===== config.mk =====
export PLATFORM = asap7
export DESIGN_NAME = button_trigger
export DESIGN_NICKNAME = d
export VERILOG_FILES = /design/src/rtl/button_trigger_pkg.sv /design/src/rtl/debouncer.sv /design/src/rtl/button_trigger.sv
export SDC_FILE = /design/constraint.sdc
export NUM_CORES = 1
export LEC_CHECK = 0
export BUFFER_PORTS_ARGS = -buffer_cell BUFx2_ASAP7_75t_R
export CAP_MARGIN = 10
export CORE_ASPECT_RATIO = 0.6
export CORE_UTILIZATION = 42
export CORNER = BC
export CTS_BUF_LIST = BUFx4_ASAP7_75t_R
export CTS_CLUSTER_DIAMETER = 40
export CTS_CLUSTER_SIZE = 20
export DETAILED_ROUTE_END_ITERATION = 10
export GPL_ROUTABILITY_DRIVEN = 0
export PLACE_DENSITY = 0.62
export SETUP_SLACK_MARGIN = 5.0
export SLEW_MARGIN = 20
export SYNTH_ARGS = -nofsm -noshare
export SYNTH_HDL_FRONTEND = slang
export SYNTH_HIERARCHICAL = 1
export SYNTH_MINIMUM_KEEP_SIZE = 0
export SYNTH_SLANG_ARGS = --single-unit

===== constraint.sdc =====
# times in ps, capacitances in fF
create_clock -name clk -period 280 [get_ports clk]
set_input_delay 14 -clock clk [delete_from_list [all_inputs] [get_ports clk]]
set_output_delay 14 -clock clk [all_outputs]
set_load 1 [all_outputs]

===== src/rtl/button_trigger_pkg.sv =====
// Shared encodings and board defaults for the button front end and the burst generator test top.
package button_trigger_pkg;

    typedef enum logic [1:0] {
        ST_IDLE    = 2'b00,
        ST_ARMED   = 2'b01,
        ST_ILLEGAL = 2'b10,
        ST_CLEAR   = 2'b11
    } state_t;

    localparam int DEB_W_BOARD    = 20;
    localparam int DEB_CNT_BOARD  = 1000000;
    localparam int CLR_HOLD_BOARD = 4;

endpackage


===== src/rtl/debouncer.sv =====
// Two-flop synchroniser, stable-count debouncer and rising-edge detect for one raw button.
// deb follows a stable input DEB_CNT+2 cycles after it is first sampled; no flow control.
module debouncer #(
    parameter int DEB_W   = 20,
    parameter int DEB_CNT = 1000000
) (
    input  logic clk,
    input  logic rst_n,
    input  logic btn,
    output logic deb,
    output logic rise
);

    localparam logic [DEB_W-1:0] CNT_LAST = DEB_W'(DEB_CNT - 1);

    logic             sync1_q;
    logic             sync2_q;
    logic             deb_q;
    logic             deb_dly_q;
    logic [DEB_W-1:0] cnt_q;

    always_ff @(posedge clk or negedge rst_n) begin
        if (!rst_n) begin
            sync1_q   <= 1'b0;
            sync2_q   <= 1'b0;
            deb_q     <= 1'b0;
            deb_dly_q <= 1'b0;
            cnt_q     <= '0;
        end else begin
            sync1_q   <= btn;
            sync2_q   <= sync1_q;
            deb_dly_q <= deb_q;
            // Any sample agreeing with the current level restarts the stability count.
            if (sync2_q == deb_q) begin
                cnt_q <= '0;
            end else if (cnt_q == CNT_LAST) begin
                deb_q <= sync2_q;
                cnt_q <= '0;
            end else begin
                cnt_q <= cnt_q + 1'b1;
            end
        end
    end

    assign deb  = deb_q;
    assign rise = deb_q & ~deb_dly_q;

endmodule


===== src/rtl/button_trigger.sv =====
// Turns debounced RUN/CLEAR presses into the burst generator's trigger level plus LED status.
// Outputs react one cycle after a debounced rise (DEB_CNT+3 from the raw edge); no flow control.
module button_trigger
    import button_trigger_pkg::*;
#(
    parameter int DEB_W    = DEB_W_BOARD,
    parameter int DEB_CNT  = DEB_CNT_BOARD,
    parameter int CLR_HOLD = CLR_HOLD_BOARD
) (
    input  logic       clk,
    input  logic       rst_n,
    input  logic       btn_run,
    input  logic       btn_clr,
    output logic       trigger,
    output logic       run_pulse,
    output logic [7:0] burst_cnt,
    output logic [1:0] state
);

    localparam int                HOLD_W    = $clog2(CLR_HOLD);
    localparam logic [HOLD_W-1:0] HOLD_LAST = HOLD_W'(CLR_HOLD - 1);

    logic run_deb;
    logic run_rise;
    logic clr_deb;
    logic clr_rise;

    // Debounced levels stay as named nets for probing; the FSM acts on edges only.
    logic [1:0] deb_unused;
    assign deb_unused = {run_deb, clr_deb};

    debouncer #(.DEB_W(DEB_W), .DEB_CNT(DEB_CNT)) u_deb_run (
        .clk  (clk),
        .rst_n(rst_n),
        .btn  (btn_run),
        .deb  (run_deb),
        .rise (run_rise)
    );

    debouncer #(.DEB_W(DEB_W), .DEB_CNT(DEB_CNT)) u_deb_clr (
        .clk  (clk),
        .rst_n(rst_n),
        .btn  (btn_clr),
        .deb  (clr_deb),
        .rise (clr_rise)
    );

    state_t            state_q;
    logic              trigger_q;
    logic              run_pulse_q;
    logic [7:0]        burst_cnt_q;
    logic [HOLD_W-1:0] hold_q;

    always_ff @(posedge clk or negedge rst_n) begin
        if (!rst_n) begin
            state_q     <= ST_IDLE;
            trigger_q   <= 1'b0;
            run_pulse_q <= 1'b0;
            burst_cnt_q <= 8'd0;
            hold_q      <= '0;
        end else begin
            run_pulse_q <= 1'b0;
            case (state_q)
                ST_IDLE: begin
                    // Clear has priority when both presses land on the same cycle.
                    if (clr_rise) begin
                        state_q   <= ST_CLEAR;
                        trigger_q <= 1'b0;
                        hold_q    <= '0;
                    end else if (run_rise) begin
                        state_q     <= ST_ARMED;
                        trigger_q   <= 1'b1;
                        run_pulse_q <= 1'b1;
                        burst_cnt_q <= burst_cnt_q + 8'd1;
                    end
                end
                ST_ARMED: begin
                    if (clr_rise) begin
                        state_q   <= ST_CLEAR;
                        trigger_q <= 1'b0;
                        hold_q    <= '0;
                    end
                end
                ST_CLEAR: begin
                    // Hold runs to completion regardless of further presses.
                    if (hold_q == HOLD_LAST) begin
                        state_q <= ST_IDLE;
                    end else begin
                        hold_q <= hold_q + 1'b1;
                    end
                end
                default: begin
                    state_q   <= ST_IDLE;
                    trigger_q <= 1'b0;
                end
            endcase
        end
    end

    assign trigger   = trigger_q;
    assign run_pulse = run_pulse_q;
    assign burst_cnt = burst_cnt_q;
    assign state     = state_q;

endmodule

==> impl_metrics.csv, run 1 <==
group,metric,value,unit
die,row_count,29,
global_route,grt_max_degree,37,
die,initial_core_util,43.4,%
timing,slew_headroom,71.7,%
route,drt-pass1-iter-count,3,
worst_setup_path,critPathRequiredTime,323,ps
global_route,gr-total-overflow,0,
yosys,synth.ff_latch_count,62,
clock_tree,cts_buffers,9,
clock_tree,clockRootBuffer,"BUFx4",
placed_design,io_buffers,15,
worst_setup_path,crit_path_end_kind,"register",
global_route,m3_usage,9.95,%
worst_setup_path,cp.arrival,274,ps
timing,whs,-1.30,ps
yosys,synth.cell_area,45.5,um^2
route,drc,0,
global_route,grt_util_all_layers,6.33,%
power_and_ir_drop,power.leakage,22.3,nW
clock_tree,clk_pin_slew,17,ps
die,io_pins,16,
placed_design,dpl_cell_area,49.9,um^2
route,num_vias,2950,
layout,final.fill_count,538,
die,die_h,10.1,um
worst_setup_path,crit_path_end,"u_deb_clr/cnt_q[17]$_DFF_PN0_",
timing,setup_tns,0,ps
yosys,ys_types,31,
timing,skew,3.19,ps
yosys,synth_top_area_cell,"DFFASRHQNx1",
worst_setup_path,reg2reg_depth,4,
worst_setup_path,timing.rr.start,"u_deb_clr/cnt_q[0]$_DFF_PN0_",
worst_setup_path,crit_start,"u_deb_clr/cnt_q[0]$_DFF_PN0_",
placed_design,pre_cts_slack,52.4,ps
status,status,"finished, violations left",
status,violations,"hold timing",
worst_setup_path,rrSetupSlack,49,ps
clock_tree,clkLatencyLatePin,47,ps
layout,fin_area,52.1,um^2
die,die_w,15.4,um
worst_setup_path,critPathKind,"register to register",
placed_design,hpwl,523,um
worst_setup_path,cp_max_fo,10,
global_route,top_usage_layer,"M2",
layout,area_growth,14.5,%
timing,setup_slack,48.6,ps
timing,setup_viol,0,
worst_setup_path,reg2reg_to,"u_deb_clr/cnt_q[17]$_DFF_PN0_",
yosys,synth_ff_type,"DFFASRHQNx1",
worst_setup_path,critPathLaunchType,"register",
min_path,hold_class,"primary input to asynchronous set/reset pin",
yosys,postSynth.asyncResetShare,100,%
timing,worst_pin_slew,90.7,ps
timing,final_hold_viol_count,3,
yosys,yosys_warnings,34,
layout,drive_above_1_share,27.1,%
timing,rsz0062_at_grt,"false",
global_route,grtUsagem2,17.3,%
layout,fin_nets,372,
yosys,synth_area_leaders,"DFFASRHQNx1 52%, OAI21x1 4.9%, AND3x1 3.7%, OR5x1 3.1%, INVx1 2.9%",
yosys,syn_avg_cell_area,0.160,um^2
yosys,synthesis.instances,284,
yosys,synth_seq_area_share,51.6,%
layout,diodes,0,
route,avgRoutedWirePerCell,1.75,um
die,coreArea,105,um^2
die,dieArea,155,um^2
yosys,yosysTopAreaCellShare,51.6,%
route,dr.first_iter.drc_count,98,
clock_tree,cts_tree,"built",
global_route,grt.m4_usage,2.64,%
timing,report.final.slew_viol_count,0,
clock_tree,cts_setup_buffers,0,
global_route,grt_pass1_vias,2580,
timing,period_share,82.6,%
timing,fmax,4320,MHz
run,cap_violations,0,
clock_tree,clock-sinks,62,
layout,final_cell_mix,"62 x DFFASRHQNx1, 62 x TIEHIx1, 30 x INVx1, 25 x BUFx2",
global_route,grt_pass1_wl,1240,um
clock_tree,htreeDepth,3,
timing,fin_crit,231,ps
route,viasPerCell,6.84,
power_and_ir_drop,max-vdd-ir-drop,2.45,mV
power_and_ir_drop,power_density,8800,nW/um^2
route,postRouteWirelength,753,um
route,ant_nets,0,
clock_tree,clk_path_buf_depth,2,
metrics by stage:
stage,total power [mW],util [%],cells
floorplan,0.223,-,343
global placement,0.232,47.6,405
detailed placement,0.232,47.6,405
CTS,0.464,49.7,431
global route,0.478,49.7,431
finish,0.459,49.7,431
cells in the mapped netlist, types with 2 or more instances:
| cell | instances |
|---|---|
| DFFASRHQNx1 | 62 |
| INVx1 | 30 |
| AND3x1 | 19 |
| OAI21x1 | 19 |
| NAND2x1 | 15 |
| OR3x1 | 15 |
| OR5x1 | 12 |
| OA21x2 | 11 |
| OR4x1 | 11 |
| OA211x2 | 10 |
| AND2x2 | 9 |
| NOR2x1 | 7 |
| OR2x2 | 6 |
| XOR2x2 | 6 |
| AO21x1 | 5 |
| AOI21x1 | 5 |
| BUFx2 | 5 |
| BUFx3 | 5 |
| XNOR2x2 | 5 |
| AO31x2 | 4 |
| NOR3x1 | 4 |
| OR3x4 | 4 |
| TIEHIx1 | 3 |
| AOI221x1 | 2 |
| BUFx6f | 2 |
| OR4x2 | 2 |
| XNOR2x1 | 2 |
state kept, by name (all words and copies together) (netlist names):
register	flops
burst_cnt	8
hold_q	2
run_pulse	1
state	2
trigger	1
u_deb_clr/cnt_q	20
u_deb_clr/deb	1
u_deb_clr/deb_dly_q	1
u_deb_clr/sync1_q	1
u_deb_clr/sync2_q	1
u_deb_run/cnt_q	20
u_deb_run/deb	1
u_deb_run/deb_dly_q	1
u_deb_run/sync1_q	1
u_deb_run/sync2_q	1
worst min-delay path by stage:
stage / from / endpoint / slack, ps / depth (start not counted)
final: rst_n / u_deb_clr/deb$_DFFE_PN0P_ / -1 / 3
after global routing: rst_n / u_deb_run/deb_dly_q$_DFF_PN0_ / 2 / 3
after CTS: rst_n / u_deb_run/cnt_q[4]$_DFF_PN0_ / 4 / 3
after floorplan: rst_n / burst_cnt[0]$_DFFE_PN0P_ / -3 / 0
after detailed placement: btn_clr / u_deb_clr/sync1_q$_DFF_PN0_ / 15 / 1
after global placement: btn_run / u_deb_run/sync1_q$_DFF_PN0_ / 15 / 1
per-layer routing:
metal / vias to the layer above / wire length (um)
M1: 1095 / -
M2: 1689 / 355
M3: 154 / 316
M4: 12 / 72
M5: 0 / 9
M6: 0 / 0
M7: - / 0
worst max-delay path, cell delays in order (launching register included):
cell         delay [ps]
DFFASRHQNx1          54
OR5x1                61
OR3x1                49
OR3x1                34
OA211x2              26
kinds of logic after synthesis:
| family | Yosys count | share of synthesized area, % |
|---|---|---|
| simple gates | 105 | 22.5 |
| buf+inv | 44 | 5.57 |
| other cells | 3 | 0.288 |
| compound gates | 57 | 15.4 |
| flops | 62 | 51.6 |
| xor+xnor | 13 | 4.64 |
power breakdown:
part / total [mW] / switching (mW) / internal (mW)
combinational: 0.0327 / 0.0216 / 0.0111
clock: 0.229 / 0.137 / 0.0914
sequential: 0.197 / 0.00422 / 0.193
area by class of cell:
cell class / count / area (um^2) / area share [%]
Inverter: 32 / 1.44 / 2.77
Multi-Input combinational cell: 175 / 19.4 / 37.1
Sequential cell: 62 / 23.5 / 45.1
Clock inverter: 7 / 0.583 / 1.12
Tap cell: 58 / 1.69 / 3.24
Timing Repair Buffer: 26 / 1.91 / 3.66
Clock buffer: 9 / 0.919 / 1.76
Tie cell: 62 / 2.71 / 5.20
what timing repair did:
| item | CTS | global route |
|---|---|---|
| hold endpoints to repair | 28 | 0 |
| hold buffers | 10 | 0 |
| resized for setup | 0 | 0 |
Note: power is estimated with default switching activity, not from simulation.
==> inputs of run 2 (changes only) <==
Settings changed: PLACE_DENSITY 0.62 to 0.64.
Clock period 280 ps to 210 ps, I/O delays scaled along.
==> impl_metrics.csv, run 2 (same netlist as run 1, synthesis figures left out) <==
group,metric,value,unit
timing,setup_viol,0,
layout,final.fill_count,552,
layout,final_cell_count_no_fill,462,
placed_design,hpwl,550,um
power_and_ir_drop,power_density,11200,nW/um^2
worst_setup_path,critPathKind,"register to register",
route,num_vias,3096,
clock_tree,htreeDepth,3,
route,viasPerCell,6.70,
timing,final_hold_viol_count,0,
clock_tree,clock-sinks,62,
timing,setup_tns,0,ps
global_route,grt_pass1_vias,2695,
worst_setup_path,critPathRequiredTime,243,ps
run,cap_violations,0,
global_route,gr-total-overflow,0,
timing,rsz0062_at_grt,"false",
status,status,"finished, final reports clean",
route,postRouteWirelength,764,um
placed_design,place_inst,435,
layout,area_growth,20.5,%
clock_tree,cts_setup_buffers,0,
clock_tree,cts_buffers,9,
route,dr.first_iter.drc_count,122,
route,drc,0,
worst_setup_path,crit_path_end_kind,"register",
timing,period_share,94.3,%
power_and_ir_drop,power.leakage,26.8,nW
clock_tree,cts_tree,"built",
clock_tree,clkLatencyLatePin,46,ps
worst_setup_path,cp_max_fo,6,
timing,worst_pin_slew,82.5,ps
die,die_h,10.1,um
clock_tree,cts-resized-gates,0,
layout,final_cell_mix,"62 x DFFASRHQNx1, 62 x TIEHIx1, 30 x INVx1, 30 x BUFx3, 26 x BUFx2",
global_route,grt.m4_usage,3.01,%
worst_setup_path,critPathLaunchType,"register",
global_route,grtUsagem2,16.0,%
route,ant_nets,0,
route,avgRoutedWirePerCell,1.65,um
layout,fin_nets,403,
clock_tree,clockRootBuffer,"BUFx4",
die,row_count,29,
global_route,top_usage_layer,"M2",
die,initial_core_util,43.4,%
global_route,grt_util_all_layers,6.37,%
timing,skew,2.98,ps
global_route,grt_pass1_wl,1270,um
layout,diodes,0,
min_path,hold_class,"primary input to asynchronous set/reset pin",
clock_tree,clk_pin_slew,17,ps
die,die_w,15.4,um
timing,fmax,5050,MHz
clock_tree,clk_path_buf_depth,2,
global_route,m3_usage,10.8,%
layout,drive_above_1_share,32.7,%
route,drt-pass1-iter-count,4,
die,io_pins,16,
timing,fin_crit,198,ps
timing,slew_headroom,74.2,%
die,coreArea,105,um^2
worst_setup_path,crit_start,"u_deb_run/cnt_q[2]$_DFF_PN0_",
worst_setup_path,cp.arrival,231,ps
power_and_ir_drop,max-vdd-ir-drop,3.34,mV
worst_setup_path,timing.rr.start,"u_deb_run/cnt_q[2]$_DFF_PN0_",
die,dieArea,155,um^2
timing,report.final.slew_viol_count,0,
placed_design,io_buffers,15,
global_route,grt_max_degree,38,
[run 2: report_power, final]
part           total [mW]  switching (mW)  internal, mW
clock network       0.300           0.179         0.121
logic              0.0510          0.0323        0.0186
registers           0.261         0.00345         0.257
[run 2: cell type report]
type | count | area (um^2) | area share (%)
multi-input combinational | 175 | 19.4 | 35.3
tap | 58 | 1.69 | 3.08
sequential | 62 | 23.5 | 42.8
timing repair buffer | 57 | 4.67 | 8.50
inverter | 32 | 1.44 | 2.63
tie | 62 | 2.71 | 4.94
clock buffer | 9 | 0.919 | 1.67
clock inverter | 7 | 0.569 | 1.04
[run 2: path summary, 6_finish.rpt]
check                           cells after the start                             to  slack (ps)
worst max-delay path                                5  u_deb_run/cnt_q[17]$_DFF_PN0_          12
worst min-delay path                                4            run_pulse$_DFF_PN0_           3
worst max register to register                      5  u_deb_run/cnt_q[17]$_DFF_PN0_          12
worst min register to register                      1    u_deb_run/sync2_q$_DFF_PN0_          31
max in group asynchronous                           4   u_deb_clr/cnt_q[8]$_DFF_PN0_         176
min in group clk                                    5    u_deb_clr/sync1_q$_DFF_PN0_           9
[run 2: layer usage]
layer	vias to the layer above	wire length, um	share of wire, %
M4	10	79	10
M2	1766	334	44
M6	0	0	0
M7	-	0	0
M5	0	9	1.2
M1	1155	-	-
M3	165	340	45
[run 2: stage by stage]
step           power, mW  hold WS (ps)  setup slack [ps]  cell area (um^2)  util, %
6_report           0.612          3.27              11.9              54.9     52.3
5_1_grt            0.633          6.21              5.76              54.9     52.3
4_1_cts            0.617          5.07              10.5              54.9     52.3
3_5_place_dp       0.314          11.8              14.2              52.6     50.1
3_3_place_gp       0.314          11.6              18.5              52.6     50.1
2_1_floorplan      0.298         -6.40              5.71              48.1        -
[run 2: critical path, stage by stage, from the launching register on]
cell and delay (ps):
DFFASRHQNx1 51, OR5x1 44, OR3x1 38, BUFx3 22
OAI21x1 9, OA211x2 20
[run 2: what timing repair did]
| action | CTS | global route |
|---|---|---|
| hold buffers | 11 | 0 |
| endpoints found under the hold margin | 27 | 0 |
| setup endpoints to repair | 0 | 1 |
==> inputs of run 3 (changes only) <==
Settings changed: SYNTH_HIERARCHICAL 1 to default, SYNTH_MINIMUM_KEEP_SIZE 0 to default.
==> impl_metrics.csv, run 3 <==
group,metric,value,unit
power_and_ir_drop,power.leakage,24.7,nW
clock_tree,clockRootBuffer,"BUFx4",
die,io_pins,16,
placed_design,place_inst,419,
die,die_h,9.92,um
worst_setup_path,cp_num_buf_inv,1,
die,dieArea,151,um^2
worst_setup_path,crit_path_end_kind,"register",
timing,setup_tns,0,ps
status,status,"finished, final reports clean",
clock_tree,clock-sinks,62,
worst_setup_path,crit_start,"u_deb_run.cnt_q[0]$_DFF_PN0_",
yosys,synth_seq_area_share,53.5,%
yosys,ys_types,31,
worst_setup_path,reg2reg_depth,5,
timing,setup_viol,0,
clock_tree,htreeDepth,3,
yosys,postSynth.asyncResetShare,100,%
route,postRouteWirelength,749,um
timing,fin_crit,200,ps
placed_design,hpwl,548,um
worst_setup_path,cp.arrival,233,ps
min_path,hold_class,"primary input to register",
layout,fin_nets,389,
route,avgRoutedWirePerCell,1.67,um
worst_setup_path,cp_num_cells,5,
layout,final_cell_mix,"62 x DFFASRHQNx1, 62 x TIEHIx1, 34 x INVx1, 27 x BUFx2, 23 x OR4x1",
clock_tree,clk_path_buf_depth,2,
timing,worst_pin_slew,109,ps
power_and_ir_drop,p_sw,0.205,mW
die,coreArea,103,um^2
worst_setup_path,critPathKind,"register to register",
route,ant_nets,0,
clock_tree,cts_buffers,9,
run,cap_violations,0,
power_and_ir_drop,p_int,0.404,mW
clock_tree,clk_pin_slew,16,ps
global_route,gr-total-overflow,0,
global_route,grt_max_degree,35,
worst_setup_path,cp_max_fo,8,
layout,drive_above_1_share,30.3,%
yosys,synth.cell_area,43.9,um^2
power_and_ir_drop,power_frac_comb,8.4,%
route,num_vias,2960,
worst_setup_path,rrSetupSlack,10,ps
layout,diodes,0,
die,die_w,15.2,um
clock_tree,cts_tree,"built",
timing,period_share,95.2,%
yosys,synth_ff_type,"DFFASRHQNx1",
worst_setup_path,timing.rr.start,"u_deb_run.cnt_q[0]$_DFF_PN0_",
yosys,syn_avg_cell_area,0.160,um^2
global_route,grt_pass1_wl,1260,um
clock_tree,clkLatencyLatePin,46,ps
worst_setup_path,critPathLaunchType,"register",
worst_setup_path,cp_common_cell,"OR4x1",
power_and_ir_drop,sw_frac_of_total,33.7,%
timing,rsz0062_at_grt,"false",
layout,final_cell_count_no_fill,448,
worst_setup_path,slowest_stage,"OR5x1",
route,drt-pass1-iter-count,3,
global_route,grt_pass1_vias,2613,
yosys,synth_top_area_cell,"DFFASRHQNx1",
worst_setup_path,path_cells,"OR5x1 > BUFx3 > OR4x1 > OR4x1 > AOI21x1",
worst_setup_path,critPathRequiredTime,243,ps
yosys,synth_most_common_cell,"DFFASRHQNx1",
power_and_ir_drop,seq_power_share,42.7,%
yosys,synth.ff_latch_count,62,
timing,slew_headroom,66.0,%
power_and_ir_drop,max-vdd-ir-drop,3.68,mV
timing,fmax,5000,MHz
die,row_count,29,
timing,report.final.slew_viol_count,0,
timing,skew,3.07,ps
layout,area_growth,20.4,%
worst_setup_path,critPathMaxStageDelay,44,ps
route,drc,0,
global_route,grt_util_all_layers,6.56,%
placed_design,io_buffers,15,
yosys,yosys_warnings,1,
power_and_ir_drop,p_clk_share,48.9,%
yosys,synthesis.instances,274,
route,dr.first_iter.drc_count,75,
power_and_ir_drop,power_density,11500,nW/um^2
timing,final_hold_viol_count,0,
worst_setup_path,crit_path_end,"u_deb_run.cnt_q[10]$_DFF_PN0_",
worst_setup_path,crit_family,"simple AND/OR/NAND/NOR gates",
route,viasPerCell,6.61,
yosys,yosysTopAreaCellShare,53.5,%
worst_setup_path,reg2reg_to,"u_deb_run.cnt_q[10]$_DFF_PN0_",
die,initial_core_util,42.7,%
yosys,synth_area_leaders,"DFFASRHQNx1 54%, OR4x1 5.3%, AND3x1 4.4%, OAI21x1 4.0%, XNOR2x2 3.7%",
yosys,yosys-top-cells-count,"62 x DFFASRHQNx1, 34 x INVx1, 23 x OR4x1, 22 x AND3x1, 16 x OR3x1",
==> run 3: timing repair <==
action / 4_1_cts / 5_1_grt
hold buffers: 11 / 1
gates resized for setup: 0 / 1
hold endpoints to repair: 36 / 4
setup endpoints to repair: 0 / 8
setup buffers: 0 / 1
==> run 3: worst min path at each step <==
stage                                        end  slack [ps]  depth (start not counted)  startpoint
floorplan               burst_cnt[0]$_DFFE_PN0P_          -6                          0       rst_n
global placement     u_deb_clr.sync1_q$_DFF_PN0_          12                          1     btn_clr
detailed placement   u_deb_run.sync1_q$_DFF_PN0_          12                          1     btn_run
CTS                 u_deb_clr.cnt_q[6]$_DFF_PN0_         0.9                          4       rst_n
global route         u_deb_clr.sync1_q$_DFF_PN0_           8                          5     btn_clr
finish               u_deb_clr.sync1_q$_DFF_PN0_          10                          5     btn_clr
==> run 3: power groups by stage <==
| stage | clock network [mW] | registers, mW | logic, mW |
|---|---|---|---|
| global route | 0.317 | 0.260 | 0.0547 |
| floorplan | 0 | 0.270 | 0.0260 |
| finish | 0.298 | 0.260 | 0.0511 |
| global placement | 0 | 0.267 | 0.0456 |
| detailed placement | 0 | 0.267 | 0.0459 |
| CTS | 0.304 | 0.260 | 0.0505 |
==> run 3: per-stage QoR <==
stage	total power, mW	setup WS, ps	instance area, um^2	hold WS [ps]	utilization, %
floorplan	0.296	5.32	46.6	-6.40	-
global placement	0.313	10.3	50.4	11.6	49.1
detailed placement	0.313	7.55	50.4	11.6	49.1
CTS	0.614	5.95	52.7	0.924	51.3
global route	0.632	6.63	52.9	8.32	51.4
finish	0.609	10.2	52.9	10.1	51.4
==> run 3: per-layer routing <==
metal  share of wire, %  GRT usage, %  wire length, um
M2                   44          17.1              329
M3                   45          11.2              340
M4                  9.2          2.80               69
M5                  1.2          1.42                9
M6                    0             0                0
M7                    0             0                0
==> run 3: final cells by class <==
class,count,area [um^2]
repair buffers,47,3.78
clock buffers,10,1.02
multi-input cells,169,18.2
clock inverters,6,0.452
inverters,34,1.49
fillers,532,49.9
tie cells,62,2.71
flip-flops and latches,62,23.5
well taps,58,1.69
==> run 3: tightest hold or removal path, delay by kind of cell <==
kind	cells	cell delay, ps
buffers and inverters	5	58
==> run 3: kinds of logic (layout without fill, tap and decap cells) <==
logic type,count (synthesis),after routing,synth area share [%]
AOI/OAI and AO/OA,39,39,10.7
xor gates and xnor gates,17,17,6.21
buffers and inverters,42,97,4.95
DFF,62,62,53.5
other,1,62,0.0996
and+or+nand+nor,113,113,24.5
